`src/rtl/divider.sv`:
```
// Sequential restoring divider: one quotient bit per clock behind a valid/ready handshake.
// Define DIVIDER_SIGNED_EN for two's-complement truncating division (C semantics).
module divider #(
  parameter int IN_DATA_WIDTH  = 32,
  parameter int OUT_DATA_WIDTH = 32
) (
  input  logic                      clk,
  input  logic                      rst_n,
  input  logic                      in_valid,
  output logic                      in_ready,
  input  logic [IN_DATA_WIDTH-1:0]  dividend,
  input  logic [IN_DATA_WIDTH-1:0]  divisor,
  output logic                      out_valid,
  input  logic                      out_ready,
  output logic [OUT_DATA_WIDTH-1:0] quotient,
  output logic [OUT_DATA_WIDTH-1:0] remainder,
  output logic                      div_by_zero
);
  localparam int W  = IN_DATA_WIDTH;
  localparam int CW = $clog2(W);

  if (OUT_DATA_WIDTH != IN_DATA_WIDTH) begin : g_width_chk
    $error("divider: OUT_DATA_WIDTH must equal IN_DATA_WIDTH");
  end

  typedef enum logic [1:0] {IDLE, CALC, DONE} state_t;
  state_t state, state_nxt;

  logic          accept, zero_dsr;
  logic [W-1:0]  dvd, dsr, rem, rem_nxt;
  logic [W-1:0]  dividend_mag, divisor_mag, q_fix, r_fix;
  logic [W:0]    shifted, diff;
  logic          q_bit, last;
  logic [CW-1:0] cnt;

  assign accept   = in_valid & in_ready;
  assign zero_dsr = (divisor == '0);

  // dvd doubles as the quotient register: dividend bits leave at the top while
  // quotient bits enter at the bottom.
  assign shifted = {rem, dvd[W-1]};
  assign diff    = shifted - {1'b0, dsr};
  assign q_bit   = ~diff[W];
  assign rem_nxt = q_bit ? diff[W-1:0] : shifted[W-1:0];

`ifdef DIVIDER_SIGNED_EN
  logic q_neg, r_neg;

  always_comb begin
    dividend_mag = dividend[W-1] ? (~dividend + 1'b1) : dividend;
    divisor_mag  = divisor[W-1]  ? (~divisor + 1'b1)  : divisor;
    q_fix        = q_neg ? (~dvd + 1'b1) : dvd;
    r_fix        = r_neg ? (~rem + 1'b1) : rem;
  end

  always_ff @(posedge clk or negedge rst_n) begin
    if (!rst_n) begin
      q_neg <= 1'b0;
      r_neg <= 1'b0;
    end else if (state == IDLE && accept) begin
      q_neg <= dividend[W-1] ^ divisor[W-1];
      r_neg <= dividend[W-1];
    end
  end
`else
  always_comb begin
    dividend_mag = dividend;
    divisor_mag  = divisor;
    q_fix        = dvd;
    r_fix        = rem;
  end
`endif

  always_ff @(posedge clk or negedge rst_n) begin
    if (!rst_n) state <= IDLE;
    else        state <= state_nxt;
  end

  always_comb begin
    state_nxt = state;
    case (state)
      IDLE: if (accept) state_nxt = zero_dsr ? DONE : CALC;
      CALC: if (last) state_nxt = DONE;
      DONE: if (out_ready) state_nxt = IDLE;
      default: state_nxt = IDLE;
    endcase
  end

  always_comb begin
    in_ready  = 1'b0;
    out_valid = 1'b0;
    case (state)
      IDLE:    in_ready  = rst_n;
      DONE:    out_valid = 1'b1;
      default: ;
    endcase
  end

  // The last iteration only raises 'last'; the following edge publishes the
  // (sign-fixed) result, giving W+1 cycles from accept to out_valid.
  always_ff @(posedge clk or negedge rst_n) begin
    if (!rst_n) begin
      dvd         <= '0;
      dsr         <= '0;
      rem         <= '0;
      cnt         <= '0;
      last        <= 1'b0;
      quotient    <= '0;
      remainder   <= '0;
      div_by_zero <= 1'b0;
    end else begin
      case (state)
        IDLE: if (accept) begin
          if (zero_dsr) begin
            quotient    <= '1;
            remainder   <= dividend;
            div_by_zero <= 1'b1;
          end else begin
            dvd         <= dividend_mag;
            dsr         <= divisor_mag;
            rem         <= '0;
            cnt         <= CW'(W - 1);
            last        <= 1'b0;
            div_by_zero <= 1'b0;
          end
        end
        CALC: begin
          if (last) begin
            quotient  <= q_fix;
            remainder <= r_fix;
            last      <= 1'b0;
          end else begin
            dvd <= {dvd[W-2:0], q_bit};
            rem <= rem_nxt;
            if (cnt == '0) last <= 1'b1;
            else           cnt  <= cnt - CW'(1);
          end
        end
        default: ;
      endcase
    end
  end

endmodule

```
`config.mk`:
```
export PLATFORM = asap7
export DESIGN_NAME = divider
export DESIGN_NICKNAME = d
export VERILOG_FILES = /design/src/rtl/divider.sv
export SDC_FILE = /design/constraint.sdc
export NUM_CORES = 1
export LEC_CHECK = 0
export BUFFER_PORTS_ARGS = -buffer_cell BUFx2_ASAP7_75t_R
export CORE_MARGIN = 1.2
export CORE_UTILIZATION = 65
export CORNER = BC
export CTS_BUF_LIST = BUFx8_ASAP7_75t_R
export DETAILED_ROUTE_END_ITERATION = 10
export PLACE_DENSITY = 0.86
export SETUP_SLACK_MARGIN = 50.0
export SYNTH_ARGS = -nofsm -noshare
export SYNTH_HDL_FRONTEND = slang
export SYNTH_SLANG_ARGS = --single-unit
```
`constraint.sdc`:
```
# times in ps, capacitances in fF
create_clock -name clk -period 560 [get_ports clk]
set_clock_uncertainty 15 [all_clocks]
set_input_delay 0 -clock clk [delete_from_list [all_inputs] [get_ports clk]]
set_output_delay 0 -clock clk [all_outputs]
set_load 0.5 [all_outputs]
```
==> flow_summary.yaml, run 1 <==
status:
  run_status: "finished with violations"
  failed_checks: "hold timing"
yosys:
  synth_top_cells_by_area: "DFFASRHQNx1_ASAP7_75t_R (41%), AOI21x1_ASAP7_75t_R (7.3%), OA211x2_ASAP7_75t_R (6.0%)"
  area_share_of_the_leading_cell_type_in_the_synthesized_netlist: 0.4120
  ys_warn_count: 1
  synth.yosys.seq_area_share: 0.4120
  yosys_register_bits: 169
  post_synth_arst_share: 1.000
  library_cell_with_the_largest_summed_area_after_synthesis: "DFFASRHQNx1_ASAP7_75t_R"
  synthesis.area_per_instance_sq_um: 0.1438
  yosys_most_used_dff: "DFFASRHQNx1_ASAP7_75t_R"
  post_synth_instance_area_sq_um: 155.5
  postSynthCellCount: 1081
  ys_types: 41
finish:
  design.final.nets: 1701
  layout_common_cells: "BUFx2_ASAP7_75t_R (427), DFFASRHQNx1_ASAP7_75t_R (169), TIEHIx1_ASAP7_75t_R (169)"
  final_core_util: 0.8560
  most_common_cell_after_layout_fill_and_taps_aside: "BUFx2_ASAP7_75t_R"
  synthToLayoutAreaGrowth_pct: 28.10
  antenna_cells: 0
  layout-drive-gt1-share: 0.4511
clocking:
  worstSkewPairLatency_ps: 52
  path_clk_slew_ps: 19
  cts_buffers: 17
  clock_tree.htree_level_count: 4
  numClockSinks: 169
  cts_max_path_buffers: 2
  tritoncts_clock_tree: "done"
  post_cts.resized_instances: 0
  cts.root.buffer_cell: "BUFx8_ASAP7_75t_R"
route:
  drt_first_pass_iters: 4
  route.m4.wl_microns: 554
  detail-route-antenna-nets: 0
  per_cell_routed_wire_length_microns: 2.233
  drt_first_iter_violations: 374
  totalWireLength_mm: 3.923
  m3_wirelength_mm: 2.000
  vias: 13200
  vias_per_cell: 7.515
  detail_route.drc_violations: 0
  routedLengthm2_mm: 1.263
sta:
  rsz0062_at_grt: "no"
  maxSlewHeadroom: 0.2745
  timing_max_transition_violations_final: 0
  final.min_clock_period_ps: 410.8
  report.final.setup_viol: 0
  worst_slack_ps: 149.2
  tightestPinTransition_ps: 232.2
  tns_ps: 0
  post-route-period-util: 0.7336
  max_freq_ghz: 2.434
  timing.hold.ws_ps: -0.09080
  report.final.hold_viol_count: 1
place:
  portBuffers: 134
  hpwl_mm: 2.355
  dp_worst_setup_slack_ps: 161.3
  globalplace.congestion: 0.5821
job:
  timing.max_cap.violations: 0
worst_setup_path:
  rr_worst_depth: 10
  critical_path_arrival_ps: 440
  worstPathRequired_ps: 589
  crit_top_cell: "AO211x2_ASAP7_75t_R"
  crit_chain: "AND2x2, FAx1, MAJx2, OA211x2, OR2x2, AO211x2, AO211x2, XNOR2x2, OR4x1, AO32x1"
  r2r_end: "r_fix[31]$_DFFE_PN0P_"
  ff2ff_setup_slack_ps: 149
  crit_path_top_delay_cell: "XNOR2x2_ASAP7_75t_R"
  cp-start-kind: "flip-flop"
  worst_setup_path_end_kind: "flip-flop"
  critical_path_class: "flip-flop to flip-flop"
  regToRegStartpoint: "dvd[31]$_DFFE_PN0P_"
  crit_fanout: 52
  cpPeakStageDelay_ps: 85
floorplan:
  placeableCoreArea_sq_um: 232.7
  initial_utilization: 0.6682
  die_h_microns: 17.87
  die_w_microns: 17.87
  design.portCount: 135
  floorplan_row_count: 56
  floorplan.die_area_sq_um: 319.2
global_routing:
  grt_overflow_total: 0
  grt_usage: 0.1465
  wire_length_of_the_first_global_routing_pass_mm: 6.136
  grt_max_degree: 76
  number_of_global_route_vias_before_repair: 11820
min_path:
  min_path_cells: 7
  hold_path.class: "primary input to flip-flop"
  holdCritStartpoint: "dividend[11]"
  hold-path-endpoint: "dvd[11]$_DFFE_PN0P_"
pwr:
  p_per_area_nw_per_um2: 19990
  power.static_leakage_nw: 107.9
  irDropWorstVdd_v: 0.006981
-- cells in the mapped netlist (9+ instances only) --
master                     n
AO32x1_ASAP7_75t_R        25
NAND2x1_ASAP7_75t_R       39
OAI21x1_ASAP7_75t_R       26
AO31x2_ASAP7_75t_R        14
INVx1_ASAP7_75t_R        110
AO21x1_ASAP7_75t_R        68
OA211x2_ASAP7_75t_R       80
DFFASRHQNx1_ASAP7_75t_R  169
BUFx2_ASAP7_75t_R         58
OR4x1_ASAP7_75t_R          9
NOR2x1_ASAP7_75t_R        51
AO221x1_ASAP7_75t_R       15
OA21x2_ASAP7_75t_R        20
MAJx2_ASAP7_75t_R         11
AOI21x1_ASAP7_75t_R       97
AND4x1_ASAP7_75t_R         9
XNOR2x2_ASAP7_75t_R       48
BUFx3_ASAP7_75t_R         10
OR3x1_ASAP7_75t_R         34
AND2x2_ASAP7_75t_R        61
AO22x1_ASAP7_75t_R        12
OR2x2_ASAP7_75t_R         24
AND3x1_ASAP7_75t_R        54
-- worst max path at each step --
stage / start / end / cells past startpoint
after floorplan: dvd[31]$_DFFE_PN0P_ / r_fix[22]$_DFFE_PN0P_ / 12
after global placement: dvd[31]$_DFFE_PN0P_ / r_fix[31]$_DFFE_PN0P_ / 10
after detailed placement: dvd[31]$_DFFE_PN0P_ / r_fix[31]$_DFFE_PN0P_ / 10
after CTS: dvd[31]$_DFFE_PN0P_ / r_fix[31]$_DFFE_PN0P_ / 10
after global routing: dvd[31]$_DFFE_PN0P_ / r_fix[31]$_DFFE_PN0P_ / 10
final: dvd[31]$_DFFE_PN0P_ / r_fix[31]$_DFFE_PN0P_ / 10
-- per-layer routing --
metal / vias up / track usage / part of all wire
M1: 4715 / - / -
M2: 7014 / 0.3424 / 0.32
M3: 1349 / 0.3094 / 0.51
M4: 125 / 0.03422 / 0.14
M5: 0 / 0.02989 / 0.027
M6: 0 / 0 / 0
M7: - / 0 / 0
-- registers in the layout, indices dropped and copies added (netlist names) --
name,count
last,1
div_by_zero,1
remainder,32
dvd,32
cnt,5
dsr,32
state,2
quotient,32
r_fix,32
-- layout make-up --
type	instances	area (sq um)
clock inverter	14	3.499
clock buffer	18	3.149
timing repair buffer	435	31.89
fill	865	33.50
tie	169	7.392
tap	112	3.266
multi-input combinational	728	81.01
sequential	169	64.06
inverter	112	4.928
-- report_power, final --
part	internal [mW]	switching (mW)	total, mW
Clock	0.170	0.209	0.379
Combinational	1.33	1.14	2.47
Sequential	0.813	0.316	1.13
Total	2.32	1.67	3.98
-- cells by family (layout without fill, tap and decap cells) --
| family | Yosys count | after routing | synth area share |
|---|---|---|---|
| simple gates | 287 | 287 | 0.1650 |
| compound gates | 371 | 371 | 0.2847 |
| flops | 169 | 169 | 0.4120 |
| other cells | 1 | 169 | 0.0002813 |
| buf+inv | 183 | 579 | 0.06714 |
| xor+xnor | 58 | 58 | 0.06029 |
| fa+ha+maj | 12 | 12 | 0.01060 |
-- metrics by stage --
| stage | instance area [sq um] | std cells | hold WS [ps] | power [mW] |
|---|---|---|---|---|
| after CTS | 198.8 | 1752 | 0.006654 | 3.922 |
| after global placement | 171.1 | 1431 | 0.6464 | 3.390 |
| after floorplan | 162.8 | 1249 | -31.90 | 3.168 |
| final | 199.2 | 1757 | -0.09080 | 3.983 |
| after global routing | 199.2 | 1757 | 0.08963 | 4.090 |
| after detailed placement | 171.1 | 1431 | 0.9363 | 3.424 |
-- repair_timing --
item / CTS / global route
hold endpoints to repair: 152 / 7
hold buffers: 289 / 5
setup buffers: 0 / 0
-- critical path, delay by kind of cell, from the launching register on --
kind	cells	cell delay, ps
DFF	1	59
xor gates and xnor gates	1	85
AOI/OAI and AO/OA	4	97
and+or+nand+nor	3	91
adders and majority gates	2	48
Power figures use the tool's default switching activity.
==> inputs of run 2 (changes only) <==
--- a/config.mk
+++ b/config.mk
@@ -7,11 +7,11 @@
 export LEC_CHECK = 0
 export BUFFER_PORTS_ARGS = -buffer_cell BUFx2_ASAP7_75t_R
 export CORE_MARGIN = 1.2
-export CORE_UTILIZATION = 65
+export CORE_UTILIZATION = 55
 export CORNER = BC
 export CTS_BUF_LIST = BUFx8_ASAP7_75t_R
 export DETAILED_ROUTE_END_ITERATION = 10
-export PLACE_DENSITY = 0.86
+export PLACE_DENSITY = 0.77
 export SETUP_SLACK_MARGIN = 50.0
 export SYNTH_ARGS = -nofsm -noshare
 export SYNTH_HDL_FRONTEND = slang
==> constraint.sdc (replaced) <==
# times in ps, capacitances in fF
create_clock -name clk -period 374 [get_ports clk]
set_clock_uncertainty 15 [all_clocks]
set_input_delay 0 -clock clk [delete_from_list [all_inputs] [get_ports clk]]
set_output_delay 0 -clock clk [all_outputs]
set_load 0.5 [all_outputs]
==> run 2 against run 1 <==
  * The run now ends clean
  * Sequential power grew 45%
  * Sequential cell count is the same
  * Combinational power grew 62%
  * Critical endpoint unchanged
  * Critical path type unchanged
  * Die area grew 16%
  * Routed wire length shrank 2.7%
  * Final area grew 2.6%
==> flow_summary.yaml, run 2 (synthesis results as in run 1) <==
place:
  dp_worst_setup_slack_ps: 27.34
  hpwl_mm: 2.450
  globalplace.congestion: 0.5914
  portBuffers: 134
global_routing:
  grt_overflow_total: 0
  grt_usage: 0.1239
  number_of_global_route_vias_before_repair: 11600
  grt_max_degree: 87
  wire_length_of_the_first_global_routing_pass_mm: 5.977
worst_setup_path:
  worstPathRequired_ps: 402
  critical_path_class: "flip-flop to flip-flop"
  crit_chain: "INVx1, AND2x2, FAx1, MAJx2, OA211x2, OR2x6, AO211x2, AO211x2, XNOR2x2, BUFx6f, OR4x1, AO32x1"
  rr_worst_depth: 12
  crit_fanout: 6
  cp-start-kind: "flip-flop"
  worst_setup_path_end_kind: "flip-flop"
  crit_path_top_delay_cell: "DFFASRHQNx1_ASAP7_75t_R"
  critical_path_arrival_ps: 354
  crit_top_cell: "AO211x2_ASAP7_75t_R"
  critical-path-top-delay-family: "compound AO/OA/AOI/OAI gates"
  cp_num_buf_inv: 2
  cp_depth: 12
  cpPeakStageDelay_ps: 44
clocking:
  cts_max_path_buffers: 2
  worstSkewPairLatency_ps: 51
  clock_tree.htree_level_count: 4
  cts_buffers: 17
  numClockSinks: 169
  tritoncts_clock_tree: "done"
  cts.root.buffer_cell: "BUFx8_ASAP7_75t_R"
  path_clk_slew_ps: 17
min_path:
  min_path_cells: 7
  hold_path.class: "primary input to flip-flop"
route:
  totalWireLength_mm: 3.816
  detail_route.drc_violations: 0
  per_cell_routed_wire_length_microns: 2.105
  route.m4.wl_microns: 485
  m3_wirelength_mm: 1.882
  detail-route-antenna-nets: 0
  drt_first_pass_iters: 6
  vias_per_cell: 7.281
  routedLengthm2_mm: 1.366
  drt_first_iter_violations: 394
  vias: 13200
sta:
  report.final.setup_viol: 0
  tightestPinTransition_ps: 175.5
  worst_slack_ps: 48.14
  max_freq_ghz: 3.069
  timing.hold.ws_ps: 0.6320
  timing_max_transition_violations_final: 0
  maxSlewHeadroom: 0.4515
  final.min_clock_period_ps: 325.9
  rsz0062_at_grt: "yes"
  report.final.hold_viol_count: 0
  tns_ps: 0
  post-route-period-util: 0.8713
floorplan:
  floorplan.die_area_sq_um: 369.2
  die_h_microns: 19.21
  placeableCoreArea_sq_um: 275.7
  floorplan_row_count: 61
  initial_utilization: 0.5640
  die_w_microns: 19.21
  design.portCount: 135
finish:
  final_core_util: 0.7415
  fillCellCount: 1249
  layout-drive-gt1-share: 0.4660
  most_common_cell_after_layout_fill_and_taps_aside: "BUFx2_ASAP7_75t_R"
  multi_input_comb_area_sq_um: 81.09
  antenna_cells: 0
  design.final.nets: 1748
  ff_latch_area_sq_um: 64.06
  layout_common_cells: "BUFx2_ASAP7_75t_R (425), DFFASRHQNx1_ASAP7_75t_R (169), TIEHIx1_ASAP7_75t_R (169)"
  synthToLayoutAreaGrowth_pct: 31.47
pwr:
  power.static_leakage_nw: 113.0
  design_power_total_mw: 6.199
  p_per_area_nw_per_um2: 30330
  irDropWorstVdd_v: 0.01053
status:
  run_status: "finished, final reports clean"
job:
  timing.max_cap.violations: 0
==> run 2: cell type report <==
cell class / count / share of cell area
clock inverter: 14 / 0.01655
timing repair buffer: 482 / 0.1811
sequential: 169 / 0.3134
clock buffer: 17 / 0.01455
inverter: 112 / 0.02418
tie: 169 / 0.03616
multi-input combinational: 728 / 0.3967
tap: 122 / 0.01740
==> run 2: per-stage QoR <==
step                std cells  area [sq um]
global route             1813         204.4
detailed placement       1454         173.0
floorplan                1249         163.0
global placement         1454         173.0
finish                   1813         204.4
CTS                      1786         201.9
==> run 2: per-layer routing <==
metal  share of wire  track usage  vias to the layer above
M7                 0            0                        -
M6                 0            0                        0
M5             0.021      0.02181                        4
M4              0.13      0.02663                       75
M3              0.49       0.2511                     1088
M2              0.36       0.3074                     7225
M1                 -            -                     4808
==> run 2: worst paths after layout <==
check                                          start                         to  slack (ps)
hold / removal                          dividend[20]  remainder[20]$_DFFE_PN0P_         0.6
setup / recovery                  dsr[0]$_DFFE_PN0P_      r_fix[31]$_DFFE_PN0P_          48
min in group asynchronous                      rst_n   quotient[12]$_DFFE_PN0P_           9
hold reg to reg            remainder[10]$_DFFE_PN0P_  remainder[10]$_DFFE_PN0P_          24
setup reg to reg                  dsr[0]$_DFFE_PN0P_      r_fix[31]$_DFFE_PN0P_          48
max in group asynchronous                      rst_n        dsr[29]$_DFFE_PN0P_         276
==> run 2: power by group <==
part	switching, mW	internal, mW
clock	0.312	0.245
sequential	0.421	1.22
combinational	1.81	2.19
total	2.55	3.65
==> run 2: worst min-delay path, stage by stage <==
cell and delay, ps:
BUFx2_ASAP7_75t_R 10, BUFx2_ASAP7_75t_R 12, BUFx2_ASAP7_75t_R 13, NAND2x1_ASAP7_75t_R 8, BUFx2_ASAP7_75t_R 14, OA211x2_ASAP7_75t_R 17
AOI21x1_ASAP7_75t_R 5
==> run 2: what timing repair did <==
item                                   CTS  global route
pin swaps                                3             5
endpoints found under the hold margin  183             4
setup buffers                            8            23
gates cloned                             3             1
setup endpoints to repair               32            37
hold buffers                           290             3
==> inputs of run 3 (changes only) <==
--- a/config.mk
+++ b/config.mk
@@ -7,11 +7,11 @@
 export LEC_CHECK = 0
 export BUFFER_PORTS_ARGS = -buffer_cell BUFx2_ASAP7_75t_R
 export CORE_MARGIN = 1.2
-export CORE_UTILIZATION = 55
+export CORE_UTILIZATION = 50
 export CORNER = BC
 export CTS_BUF_LIST = BUFx8_ASAP7_75t_R
 export DETAILED_ROUTE_END_ITERATION = 10
-export PLACE_DENSITY = 0.77
+export PLACE_DENSITY = 0.71
 export SETUP_SLACK_MARGIN = 50.0
 export SYNTH_ARGS = -nofsm -noshare
 export SYNTH_HDL_FRONTEND = slang
==> run 3 against run 2 <==
  * The run now ends with hold timing unresolved
  * Cell count down 0.99%
  * Critical path depth stayed put
  * Hold slack lost 7.2 ps
  * Register-to-register slack got worse by 3 ps
  * Largest cell class unchanged
  * Sequential cell count did not move
==> flow_summary.yaml, run 3 (synthesis results as in run 1) <==
status:
  run_status: "finished with violations"
  failed_checks: "hold timing"
finish:
  design.final.nets: 1724
  antenna_cells: 0
  layout-drive-gt1-share: 0.4583
  stdcell_count: 1795
  synthToLayoutAreaGrowth_pct: 29.91
  layout_common_cells: "BUFx2_ASAP7_75t_R (429), DFFASRHQNx1_ASAP7_75t_R (169), TIEHIx1_ASAP7_75t_R (169)"
  final_area_sq_um: 202.0
  most_common_cell_after_layout_fill_and_taps_aside: "BUFx2_ASAP7_75t_R"
pwr:
  p_per_area_nw_per_um2: 29980
  irDropWorstVdd_v: 0.009081
  power.static_leakage_nw: 110.4
worst_setup_path:
  critical_path_arrival_ps: 358
  cp-start-kind: "flip-flop"
  worst_setup_path_end_kind: "flip-flop"
  critical_path_class: "flip-flop to flip-flop"
  worstPathRequired_ps: 404
  crit_fanout: 21
clocking:
  cts.root.buffer_cell: "BUFx8_ASAP7_75t_R"
  clock_tree.htree_level_count: 4
  path_clk_slew_ps: 15
  tritoncts_clock_tree: "done"
  worstSkewPairLatency_ps: 51
  numClockSinks: 169
  cts_max_path_buffers: 2
  cts_buffers: 17
floorplan:
  floorplan.die_area_sq_um: 401.4
  floorplan_row_count: 64
  die_h_microns: 20.03
  initial_utilization: 0.5127
  die_w_microns: 20.03
  placeableCoreArea_sq_um: 303.3
  design.portCount: 135
global_routing:
  grt_usage: 0.1100
  grt_overflow_total: 0
  grt_max_degree: 109
  number_of_global_route_vias_before_repair: 11430
  wire_length_of_the_first_global_routing_pass_mm: 5.865
sta:
  timing.hold.ws_ps: -6.581
  rsz0062_at_grt: "yes"
  tns_ps: 0
  report.final.hold_viol_count: 2
  max_freq_ghz: 3.041
  timing_max_transition_violations_final: 0
  tightestPinTransition_ps: 240.1
  post-route-period-util: 0.8793
  final.min_clock_period_ps: 328.9
  maxSlewHeadroom: 0.2495
  report.final.setup_viol: 0
route:
  vias: 12700
  vias_per_cell: 7.076
  per_cell_routed_wire_length_microns: 2.081
  drt_first_iter_violations: 342
  drt_first_pass_iters: 6
  detail-route-antenna-nets: 0
  totalWireLength_mm: 3.735
  detail_route.drc_violations: 0
place:
  placed_cells_incl_taps: 1459
  dpl_cell_area_sq_um: 173.0
  hpwl_mm: 2.500
  portBuffers: 134
  globalplace.congestion: 0.5846
min_path:
  hold_path.class: "primary input to asynchronous set/reset pin"
job:
  timing.max_cap.violations: 0
## run 3: final cells by class
class	count	area [sq um]
clock buffers	17	2.974
repair buffers	457	34.37
clock inverters	14	3.353
inverters	112	4.928
fillers	1498	101.3
tie cells	169	7.392
multi-input cells	729	81.20
well taps	128	3.732
flip-flops and latches	169	64.06
## run 3: worst max-delay path, stage by stage (launching register included)
cell                     delay [ps]
DFFASRHQNx1_ASAP7_75t_R          44
INVx1_ASAP7_75t_R                12
AND2x2_ASAP7_75t_R               20
FAx1_ASAP7_75t_R                 19
MAJx2_ASAP7_75t_R                26
OA211x2_ASAP7_75t_R              21
OR2x6_ASAP7_75t_R                18
AO211x2_ASAP7_75t_R              23
AO211x2_ASAP7_75t_R              23
XNOR2x2_ASAP7_75t_R              33
BUFx6f_ASAP7_75t_R               21
OR3x1_ASAP7_75t_R                26
AO31x2_ASAP7_75t_R               16
## run 3: where the power goes
| part | switching [mW] | internal (mW) | leakage (nW) |
|---|---|---|---|
| sequential | 0.443 | 1.22 | 20.4 |
| clock | 0.311 | 0.244 | 4.06 |
| combinational | 1.73 | 2.11 | 85.9 |
## run 3: final timing paths
| kind | startpoint | endpoint | slack [ps] | depth (start not counted) |
|---|---|---|---|---|
| hold reg to reg | cnt[2]$_DFFE_PN0P_ | cnt[2]$_DFFE_PN0P_ | 24 | 1 |
| max in group asynchronous | rst_n | dsr[22]$_DFFE_PN0P_ | 271 | 5 |
| setup reg to reg | dsr[0]$_DFFE_PN0P_ | r_fix[10]$_DFFE_PN0P_ | 45 | 12 |
| min in group clk | dividend[21] | remainder[21]$_DFFE_PN0P_ | 2 | 7 |
| hold / removal | rst_n | dvd[30]$_DFFE_PN0P_ | -7 | 5 |
| setup / recovery | dsr[0]$_DFFE_PN0P_ | r_fix[10]$_DFFE_PN0P_ | 45 | 12 |
## run 3: layer usage
metal / global-route usage / vias up / routed length, microns
M1: - / 4761 / -
M2: 0.2762 / 7049 / 1462
M3: 0.2205 / 824 / 1826
M4: 0.01813 / 67 / 370
M5: 0.02047 / 0 / 75
M6: 0 / 0 / 0
M7: 0 / - / 0
## run 3: timing repair
| item | 4_1_cts | 5_1_grt |
|---|---|---|
| cloned | 0 | 2 |
| endpoints found under the setup margin | 32 | 44 |
| pin swaps | 4 | 4 |
| hold buffers | 296 | 0 |
| gates resized for setup | 3 | 4 |
| setup buffers | 6 | 1 |
| hold endpoints to repair | 270 | 0 |
## run 3: stage by stage
step | total power [mW] | worst slack (ps) | hold WS (ps) | util
2_1_floorplan | 4.761 | 40.98 | -31.90 | -
4_1_cts | 5.984 | 47.33 | 0.005981 | 0.6646
5_1_grt | 6.255 | 38.75 | 0.3835 | 0.6661
6_report | 6.057 | 45.13 | -6.581 | 0.6661
3_5_place_dp | 5.172 | 30.57 | 0.9880 | 0.5704
3_3_place_gp | 5.140 | 33.80 | 0.5814 | 0.5704
